$ cat src/rtl/seq_pattern_tx.sv
// Serializes a latched WIDTH-bit pattern MSB first, repeating it repeat_n+1 times with gap idle cycles between frames.
// All outputs are registered. The first bit appears one cycle after start is accepted.
module seq_pattern_tx #(
  parameter int WIDTH = 8,
  parameter int GAP_W = 4,
  parameter int RPT_W = 4
) (
  input  logic             clk,
  input  logic             rst_n,
  input  logic             start,
  input  logic [WIDTH-1:0] pattern,
  input  logic [RPT_W-1:0] repeat_n,
  input  logic [GAP_W-1:0] gap,
  input  logic             abort,
  output logic             data_out,
  output logic             valid,
  output logic             busy,
  output logic             last_bit,
  output logic             done
);

  localparam int IDX_W = (WIDTH > 1) ? $clog2(WIDTH) : 1;
  localparam logic [IDX_W-1:0] IDX_TOP = IDX_W'(WIDTH - 1);

  typedef enum logic [1:0] {IDLE, SHIFT, GAP, DONE} state_t;

  state_t           state_q, state_d;
  logic [WIDTH-1:0] pat_q, pat_d;
  logic [RPT_W-1:0] frm_q, frm_d;
  logic [GAP_W-1:0] gap_q, gap_d;
  logic [GAP_W-1:0] gcnt_q, gcnt_d;
  logic [IDX_W-1:0] idx_q, idx_d;
  logic             data_out_q, data_out_d;
  logic             valid_q, valid_d;
  logic             busy_q, busy_d;
  logic             last_bit_q, last_bit_d;
  logic             done_q, done_d;

  // state_q describes what the output registers are currently presenting.
  always_comb begin
    state_d = state_q;
    pat_d   = pat_q;
    frm_d   = frm_q;
    gap_d   = gap_q;
    gcnt_d  = gcnt_q;
    idx_d   = idx_q;

    if (abort) begin
      state_d = IDLE;
    end else begin
      case (state_q)
        IDLE: begin
          if (start) begin
            pat_d   = pattern;
            frm_d   = repeat_n;
            gap_d   = gap;
            idx_d   = IDX_TOP;
            state_d = SHIFT;
          end
        end
        SHIFT: begin
          if (idx_q != '0) begin
            idx_d = idx_q - 1'b1;
          end else if (frm_q == '0) begin
            state_d = DONE;
          end else begin
            frm_d = frm_q - 1'b1;
            if (gap_q != '0) begin
              gcnt_d  = gap_q;
              state_d = GAP;
            end else begin
              idx_d = IDX_TOP;
            end
          end
        end
        GAP: begin
          // gcnt_q holds the gap cycles remaining including the current one.
          if (gcnt_q == GAP_W'(1)) begin
            gcnt_d  = '0;
            idx_d   = IDX_TOP;
            state_d = SHIFT;
          end else begin
            gcnt_d = gcnt_q - 1'b1;
          end
        end
        DONE:    state_d = IDLE;
        default: state_d = IDLE;
      endcase
    end

    // Outputs are registered images of the next state, so no input reaches a pin combinationally.
    data_out_d = (state_d == SHIFT) && pat_d[idx_d];
    valid_d    = (state_d == SHIFT);
    busy_d     = (state_d == SHIFT) || (state_d == GAP);
    last_bit_d = (state_d == SHIFT) && (idx_d == '0) && (frm_d == '0);
    done_d     = (state_d == DONE);
  end

  always_ff @(posedge clk or negedge rst_n) begin
    if (!rst_n) begin
      state_q    <= IDLE;
      pat_q      <= '0;
      frm_q      <= '0;
      gap_q      <= '0;
      gcnt_q     <= '0;
      idx_q      <= '0;
      data_out_q <= 1'b0;
      valid_q    <= 1'b0;
      busy_q     <= 1'b0;
      last_bit_q <= 1'b0;
      done_q     <= 1'b0;
    end else begin
      state_q    <= state_d;
      pat_q      <= pat_d;
      frm_q      <= frm_d;
      gap_q      <= gap_d;
      gcnt_q     <= gcnt_d;
      idx_q      <= idx_d;
      data_out_q <= data_out_d;
      valid_q    <= valid_d;
      busy_q     <= busy_d;
      last_bit_q <= last_bit_d;
      done_q     <= done_d;
    end
  end

  assign data_out = data_out_q;
  assign valid    = valid_q;
  assign busy     = busy_q;
  assign last_bit = last_bit_q;
  assign done     = done_q;

endmodule

$ cat config.mk
export PLATFORM = ihp-sg13g2
export DESIGN_NAME = seq_pattern_tx
export DESIGN_NICKNAME = d
export VERILOG_FILES = /design/src/rtl/seq_pattern_tx.sv
export SDC_FILE = /design/constraint.sdc
export NUM_CORES = 1
export LEC_CHECK = 0
export ABC_AREA = 1
export BUFFER_PORTS_ARGS = -buffer_cell sg13g2_buf_2
export CAP_MARGIN = 20
export CORE_ASPECT_RATIO = 0.8
export CORE_UTILIZATION = 49
export DETAILED_ROUTE_END_ITERATION = 8
export HOLD_SLACK_MARGIN = 0.1
export PLACE_DENSITY = 0.72
export SYNTH_ARGS = -nofsm -noshare
export SYNTH_HDL_FRONTEND = slang
export SYNTH_SLANG_ARGS = --single-unit
$ cat constraint.sdc
create_clock -name clk -period 1.3 [get_ports clk]
set_input_delay 0 -clock clk [delete_from_list [all_inputs] [get_ports clk]]
set_output_delay 0 -clock clk [all_outputs]
set_load 0.05 [all_outputs]
==> impl_metrics.ini, run 1 <==
[outcome]
run_status = complete, no violations

[synth]
synthCells = 211
ys_seq_area_frac = 0.503
yosys_warnings = 1
netlist_area_um2 = 2920
synth.distinct_cells = 21
ys_ff_latch = 30
synthesis.nets = 231
avgSynthCellArea_um2 = 13.8

[die]
taps = 0
num_rows = 17
fp.dieW_um = 121
fp.coreArea_um2 = 5520
die_area_um2 = 12600
die_y_um = 104
io_pins = 25
start_util = 0.529

[layout]
nFillCells = 269
multi_input_area_um2 = 1290
final_util = 0.704
insertedDiodeCount = 0
syn_to_final_growth_pct = 33.2
post_route_cells_drive_above_1_share = 0.194
nNetsFinal = 319
regArea_um2 = 1470

[critical_path]
crit_arrival_ns = 1.40
slowest_stage = dfrbpq_2
end_kind = register
crit_type = register to register
rrSetupSlack_ns = 0.005
worstPathCellList = inv_4 > nor2_2 > inv_4 > buf_1 > nor2_2 > nand2_1 > nand2_1 > nand2_2 > nand2_2 > buf_1 > nor2b_1 > nor3_2 > nor2_2 > nor2_1 > nor2b_1
required_ns = 1.41
worst_path_most_repeated_cell = nor2_2
critPathLaunchType = register
max_stage_delay_ns = 0.21
path_max_fanout = 7
r2r-end = data_out$_DFF_PN0_
reg2reg_depth = 15
timing.rr.start = state_q[0]$_DFF_PN0_

[global_routing]
grt_use_metal3 = 0.109
antenna_found_initial = 0
grt_pass1_wl_um = 9120
overflow = 0
first_global_vias = 1587
grt_max_degree = 9
metal4_usage = 0
grt_usage = 0.0655
busiest_layer = Metal2
grtUsagemetal2 = 0.158

[detailed_routing]
ant_nets = 0
viasPerCell = 5.36
dr.pass1.iters = 4
vias = 1602
wl_um = 5560
remaining_drc_errors = 0
avgRoutedWirePerCell_um = 18.6
drt_iter0_drc = 146

[min_path]
hold_path.class = primary input to register
hold_depth = 5
min_from = repeat_n[0]
min_to = frm_q[0]$_DFF_PN0_

[pwr]
p_leak_nw = 126
ir_worst_vdd_v = 0.00436
p_per_area_nw_per_um2 = 608

[job]
cap_violations = 0

[timing]
skew_ns = 0.00704
drv_fanout = 0
setup_viol = 0
period_share = 0.996
max_freq_mhz = 772
rsz0062_at_grt = yes
period_needed_ns = 1.29
slew_headroom = 0.896
drv_slew = 0
finalHoldViolCount = 0
setup_slack_ns = 0.00544
tightest_slew_ns = 0.260

[clocking]
cts_buffer_depth = 2
cts_tree = done
htree_num_levels = 3
clk-insertion-delay-late_ns = 0.22
clkTransAtPathRegs_ns = 0.04
ctsRootBufferMaster = buf_4
clock_sinks = 30
cts_buffers = 9

[placement]
port_buffers = 24
place_ws_ns = -0.0396
gp_congestion = 0.473
hpwl_um = 4230
## cells in the final DEF (no fill, tap or decap), types with 5 or more instances in the layout
cell and n:
a21oi_1 7, buf_1 34, buf_2 27, buf_4 10
dfrbpq_1 28, dlygate4sd3_1 17, inv_1 32, nand2_1 44
nand2_2 5, nand2b_1 6, nand3_1 8, nor2_1 26
nor2_2 7, o21ai_1 22
## routing by layer
metal,part of all wire,wire length (um)
Metal3,0.48,2650
Metal4,0.018,102
Metal2,0.50,2800
Metal5,0,0
## Yosys cell counts
master     n  area, um^2
nor4_1     1        10.9
dfrbpq_1  30        1470
buf_1      1        7.26
nand2b_1   6        54.4
inv_1     32         174
nand2_1   47         341
nor2_1    31         225
o21ai_1   22         200
nand3_1    8        72.6
nand4_1    2        21.8
and2_1     1        9.07
a21o_1     2        25.4
nor2b_1    3        27.2
buf_2      1        9.07
nor3_1     2        18.1
nand2_2    2        21.8
nor2_2     2        21.8
mux2_1     4        72.6
inv_4      2        21.8
a21oi_1    8        72.6
a22oi_1    4        43.4
## how the worst max path moves through the flow
stage	slack, ns	cells past startpoint	from	to
after global placement	0.02	15	frm_q[0]$_DFF_PN0_	data_out$_DFF_PN0_
after global routing	-0.11	13	state_q[0]$_DFF_PN0_	data_out$_DFF_PN0_
after detailed placement	-0.04	11	state_q[0]$_DFF_PN0_	data_out$_DFF_PN0_
final	0.005	15	state_q[0]$_DFF_PN0_	data_out$_DFF_PN0_
after CTS	-0.004	13	state_q[0]$_DFF_PN0_	data_out$_DFF_PN0_
after floorplan	0.08	12	state_q[0]$_DFF_PN0_	data_out$_DFF_PN0_
## cell families after synthesis
kind of cell / Yosys count / share of synthesized area
AOI/OAI and AO/OA: 36 / 0.117
buffers and inverters: 36 / 0.0727
DFF: 30 / 0.503
muxes: 4 / 0.0249
and+or+nand+nor: 105 / 0.282
## what timing repair did
| action | CTS | global route |
|---|---|---|
| hold endpoints to repair | 21 | 0 |
| setup endpoints to repair | 2 | 2 |
| setup buffers | 0 | 8 |
| gates resized for setup | 3 | 15 |
| hold buffers | 17 | 0 |
| pin swaps | 0 | 11 |
## where the power goes
group / switching, mW / internal, mW / total (mW)
logic: 0.241 / 0.194 / 0.435
clock network: 0.218 / 0.257 / 0.475
registers: 0.0465 / 1.41 / 1.45
total: 0.506 / 1.86 / 2.36
## per-stage QoR
stage | TNS (ns) | area [um^2] | instances | power, mW | hold WS (ns)
after floorplan | 0 | 2920 | 211 | 1.70 | 0.0644
after global placement | 0 | 3340 | 263 | 1.82 | 0.174
after detailed placement | -0.0396 | 3340 | 263 | 1.83 | 0.178
after CTS | -0.00426 | 3770 | 291 | 2.34 | 0.101
after global routing | -0.205 | 3890 | 299 | 2.48 | 0.119
final | 0 | 3890 | 299 | 2.36 | 0.114
## area by class of cell
cell class,instances,area share
Clock buffer,9,0.0336
Clock inverter,2,0.00280
Inverter,34,0.0513
Multi-Input combinational cell,145,0.332
Sequential cell,30,0.379
Timing Repair Buffer,79,0.202
## flip-flops by register name (all words and copies together) (netlist names)
signal	flops
last_bit	1
data_out	1
busy	1
pat_q	8
done	1
frm_q	4
state_q	2
gap_q	4
valid	1
idx_q	3
gcnt_q	4
## critical path: cells and delay by family, from the launching register on
family	cells	cell delay, ns
buffers and inverters	4	0.25
flip-flops	1	0.21
AND/OR/NAND/NOR	11	0.71
No activity file was read; power rests on OpenSTA's default activity.
==> run 2, diff against run 1 <==
Clock period 1.3 ns to 1.2 ns, I/O delays scaled along.
==> impl_metrics.ini, run 2 (synthesized netlist as in run 1, its figures left out) <==
[outcome]
run_status = finished with violations
violations = setup timing

[clocking]
cts_buffer_depth = 2
clkTransAtPathRegs_ns = 0.04
htree_num_levels = 3
ctsRootBufferMaster = buf_4
cts_buffers = 9
clock_sinks = 30
cts_tree = done
clk-insertion-delay-late_ns = 0.22

[timing]
tightest_slew_ns = 0.280
slew_headroom = 0.889
whs_ns = 0.105
rsz0062_at_grt = yes
drv_slew = 0
setup_slack_ns = -0.106
drv_fanout = 0
setup_viol = 3
period_share = 1.09
max_freq_mhz = 766
skew_ns = 0.00782
finalHoldViolCount = 0
period_needed_ns = 1.31

[pwr]
seqPwrFrac = 0.572
ir_worst_vdd_v = 0.00744
p_int_mw = 2.12
comb_power_share = 0.213
p_per_area_nw_per_um2 = 653
power_mw = 2.74
power_switching_uw = 623
swShare = 0.227
clockPowerShare = 0.216
p_leak_nw = 110

[layout]
nFillCells = 265
multi_input_area_um2 = 1350
post_route_cells_drive_above_1_share = 0.230
syn_to_final_growth_pct = 43.9
regArea_um2 = 1470
nNetsFinal = 346
final_util = 0.761
top_register = pat_q
largest_reg_flops = 8
insertedDiodeCount = 0
layout_common_cells = buf_1, nand2_1, inv_1
layout_commonest_cell = buf_1

[critical_path]
crit_buf_inv = 3
required_ns = 1.31
crit_arrival_ns = 1.41
path_max_fanout = 4
cp_top_family = simple AND/OR/NAND/NOR gates
end_kind = register
max_stage_delay_ns = 0.21
worstPathCellList = inv_4 > nor2_2 > inv_4 > nor2_2 > nand2_2 > o21ai_1 > nand2_2 > buf_8 > nand2_1 > o21ai_1 > nor2_1 > nor2_2 > nor2_2 > nor2b_1
critPathLaunchType = register
crit_type = register to register
slowest_stage = dfrbpq_2
worst_path_most_repeated_cell = nor2_2

[detailed_routing]
remaining_drc_errors = 0
drt_iter0_drc = 103
vias = 1710
ant_nets = 0
avgRoutedWirePerCell_um = 19.0
wl_um = 6280
viasPerCell = 5.17
dr.pass1.iters = 4

[global_routing]
grtUsagemetal2 = 0.182
metal4_usage = 0
grt_pass1_wl_um = 9980
grt_max_degree = 9
grt_usage = 0.0730
first_global_vias = 1666
grt_use_metal3 = 0.116
busiest_layer = Metal2
overflow = 0
antenna_found_initial = 0

[die]
taps = 0
start_util = 0.529
die_y_um = 104
die_area_um2 = 12600
fp.coreArea_um2 = 5520
fp.dieW_um = 121
io_pins = 25
num_rows = 17

[placement]
gp_congestion = 0.474
port_buffers = 24
hpwl_um = 4340

[job]
cap_violations = 0

[min_path]
hold_path.class = primary input to register
==> run 2: changes by cell type in the layout (fill, tap and decap cells not counted), moves of 2 or more <==
cell,previous run,this run
nand2_2,5,15
buf_1,34,63
nand2_1,44,34
buf_2,27,30
nor2_1,26,24
buf_8,0,2
nor2_2,7,9
==> run 2: final timing paths <==
path | startpoint | endpoint | slack (ns) | cells past startpoint
max | state_q[0]$_DFF_PN0_ | data_out$_DFF_PN0_ | -0.11 | 14
min | pattern[4] | pat_q[4]$_DFF_PN0_ | 0.11 | 4
max reg2reg | state_q[0]$_DFF_PN0_ | data_out$_DFF_PN0_ | -0.11 | 14
min reg2reg | pat_q[7]$_DFF_PN0_ | pat_q[7]$_DFF_PN0_ | 0.32 | 1
max in group asynchronous | rst_n | done$_DFF_PN0_ | 0.46 | 4
min in group asynchronous | rst_n | pat_q[3]$_DFF_PN0_ | 0.38 | 2
==> run 2: layout make-up <==
type,count,share of cell area
flip-flops and latches,30,0.351
clock inverters,2,0.00259
repair buffers,106,0.238
clock buffers,14,0.0397
multi-input cells,145,0.321
inverters,34,0.0471
==> run 2: repair_timing <==
action	in CTS	in global routing
pin swaps	8	3
endpoints found under the setup margin	2	8
endpoints found under the hold margin	23	0
cloned	0	0
setup buffers	12	5
hold buffers	16	0
gates resized for setup	12	20
==> run 2: stage by stage <==
stage	TNS [ns]	setup WS, ns	area [um^2]	std cells
6_report	-0.165	-0.106	4200	331
3_5_place_dp	-0.142	-0.0937	3500	282
3_3_place_gp	-0.0187	-0.0120	3500	282
4_1_cts	-0.0652	-0.0335	4080	326
5_1_grt	-0.517	-0.196	4200	331
2_1_floorplan	-0.00902	-0.00902	2930	211
==> run 2: routing by layer <==
layer   routed length (um)  vias up
Metal1                   -      931
Metal2                3400      743
Metal3                2690       36
Metal4                 185        0
Metal5                   0        -
==> run 2: power groups by stage <==
| stage | combinational (mW) | sequential (mW) | clock [mW] |
|---|---|---|---|
| floorplan | 0.250 | 1.59 | 0 |
| global placement | 0.438 | 1.58 | 0 |
| detailed placement | 0.447 | 1.58 | 0 |
| CTS | 0.523 | 1.57 | 0.603 |
| global route | 0.647 | 1.58 | 0.648 |
| finish | 0.583 | 1.57 | 0.591 |
==> run 2: worst register-to-register path, delay by kind of cell (launching register included) <==
family                 cells  stage delay [ns]
AOI/OAI and AO/OA          2             0.21
DFF                        1             0.21
and+or+nand+nor            9             0.59
buffers and inverters      3             0.17
==> run 3, diff against run 2 <==
Settings changed: CORE_UTILIZATION 49 to 30, CTS_CLUSTER_DIAMETER from default to 200, PLACE_DENSITY 0.72 to 0.49.
==> impl_metrics.ini, run 3 (synthesized netlist as in run 1, its figures left out) <==
[detailed_routing]
vias = 1619
wl_um = 5870
dr.pass1.iters = 4
remaining_drc_errors = 0
drt_iter0_drc = 43
viasPerCell = 4.91
ant_nets = 0
avgRoutedWirePerCell_um = 17.8

[layout]
syn_to_final_growth_pct = 41.2
top_register = pat_q
layout_common_cells = buf_1, nand2_1, inv_1
largest_reg_flops = 8
fin_area_um2 = 4120
post_route_cells_drive_above_1_share = 0.188
layout_commonest_cell = buf_1
nNetsFinal = 345
insertedDiodeCount = 0
final_util = 0.451

[timing]
drv_fanout = 0
slew_headroom = 0.903
skew_ns = 0.00839
setup_tns_ns = -0.0428
max_freq_mhz = 810
drv_slew = 0
rsz0062_at_grt = yes
finalHoldViolCount = 0
tightest_slew_ns = 0.243
period_needed_ns = 1.23
setup_slack_ns = -0.0340
period_share = 1.03
setup_viol = 2

[global_routing]
first_global_vias = 1741
overflow = 0
grt_usage = 0.0490
grt_max_degree = 9
grt_pass1_wl_um = 9760
antenna_found_initial = 0

[placement]
gp_congestion = 0.460
place_ws_ns = -0.149
postPlaceCellArea_um2 = 3590
port_buffers = 24
hpwl_um = 4610

[pwr]
p_leak_nw = 328
swShare = 0.217
power_switching_uw = 579
seqPwrFrac = 0.584
p_int_mw = 2.09
power_mw = 2.67
p_per_area_nw_per_um2 = 648
clockPowerShare = 0.220
ir_worst_vdd_v = 0.00574
comb_power_share = 0.195

[critical_path]
required_ns = 1.30
crit_arrival_ns = 1.34
path_max_fanout = 8
critPathLaunchType = register
reg2reg_depth = 11
crit_type = register to register
end_kind = register

[job]
cap_violations = 0

[outcome]
run_status = finished with violations
violations = setup timing

[clocking]
ctsRootBufferMaster = buf_4
cts_buffer_depth = 2
clkTransAtPathRegs_ns = 0.04
cts_buffers = 9
clk-insertion-delay-late_ns = 0.23
clock_sinks = 30
cts_tree = done
htree_num_levels = 3

[die]
fp.coreArea_um2 = 9140
start_util = 0.319
fp.dieW_um = 145
die_area_um2 = 17900
num_rows = 22
io_pins = 25
die_y_um = 123
taps = 0

[min_path]
hold_path.class = primary input to register
hold_depth = 5
run 3: area by class of cell:
type	instances	area, um^2
inverters	34	198
clock inverters	2	10.9
flip-flops and latches	30	1470
clock buffers	14	167
fillers	607	5020
repair buffers	105	973
multi-input cells	145	1300
run 3: power by group through the flow:
stage	Clock, mW	Sequential [mW]	Combinational [mW]
global route	0.659	1.57	0.589
detailed placement	0	1.57	0.471
CTS	0.607	1.56	0.522
finish	0.589	1.56	0.522
floorplan	0	1.59	0.250
global placement	0	1.57	0.473
run 3: stage by stage:
step                hold slack (ns)  instances
floorplan                    0.0644        211
global placement              0.178        295
detailed placement            0.180        295
CTS                           0.100        329
global route                  0.107        330
finish                        0.101        330
run 3: path summary, 6_finish.rpt:
check	start	end	slack [ns]
setup / recovery	state_q[0]$_DFF_PN0_	last_bit$_DFF_PN0_	-0.03
hold / removal	repeat_n[1]	frm_q[1]$_DFF_PN0_	0.10
setup reg to reg	state_q[0]$_DFF_PN0_	last_bit$_DFF_PN0_	-0.03
hold reg to reg	gap_q[0]$_DFFE_PN0P_	gap_q[0]$_DFFE_PN0P_	0.32
max in group asynchronous	rst_n	gcnt_q[1]$_DFFE_PN0P_	0.52
min in group asynchronous	rst_n	pat_q[2]$_DFF_PN0_	0.38
run 3: worst max-delay path, cell delays in order (launching register included):
cell and delay (ns):
dfrbpq_2 0.22, inv_4 0.03, nor2_2 0.07, inv_4 0.04, nor2_2 0.06, nand2_2 0.05
o21ai_1 0.12, nand2_2 0.14, buf_4 0.11, nor4_2 0.13, nand2_1 0.07, nor2b_1 0.05
run 3: layer usage:
layer | part of all wire | vias to the layer above | wire, um | global-route usage
Metal1 | - | 923 | - | -
Metal2 | 0.51 | 689 | 2970 | 0.110
Metal3 | 0.49 | 7 | 2870 | 0.0883
Metal4 | 0.0049 | 0 | 29 | 0
Metal5 | 0 | - | 0 | 0
run 3: repair_timing:
action / 4_1_cts / 5_1_grt
setup buffers: 2 / 1
endpoints found under the setup margin: 2 / 5
gates resized for setup: 13 / 3
pin swaps: 6 / 2
endpoints found under the hold margin: 20 / 0
hold buffers: 16 / 0
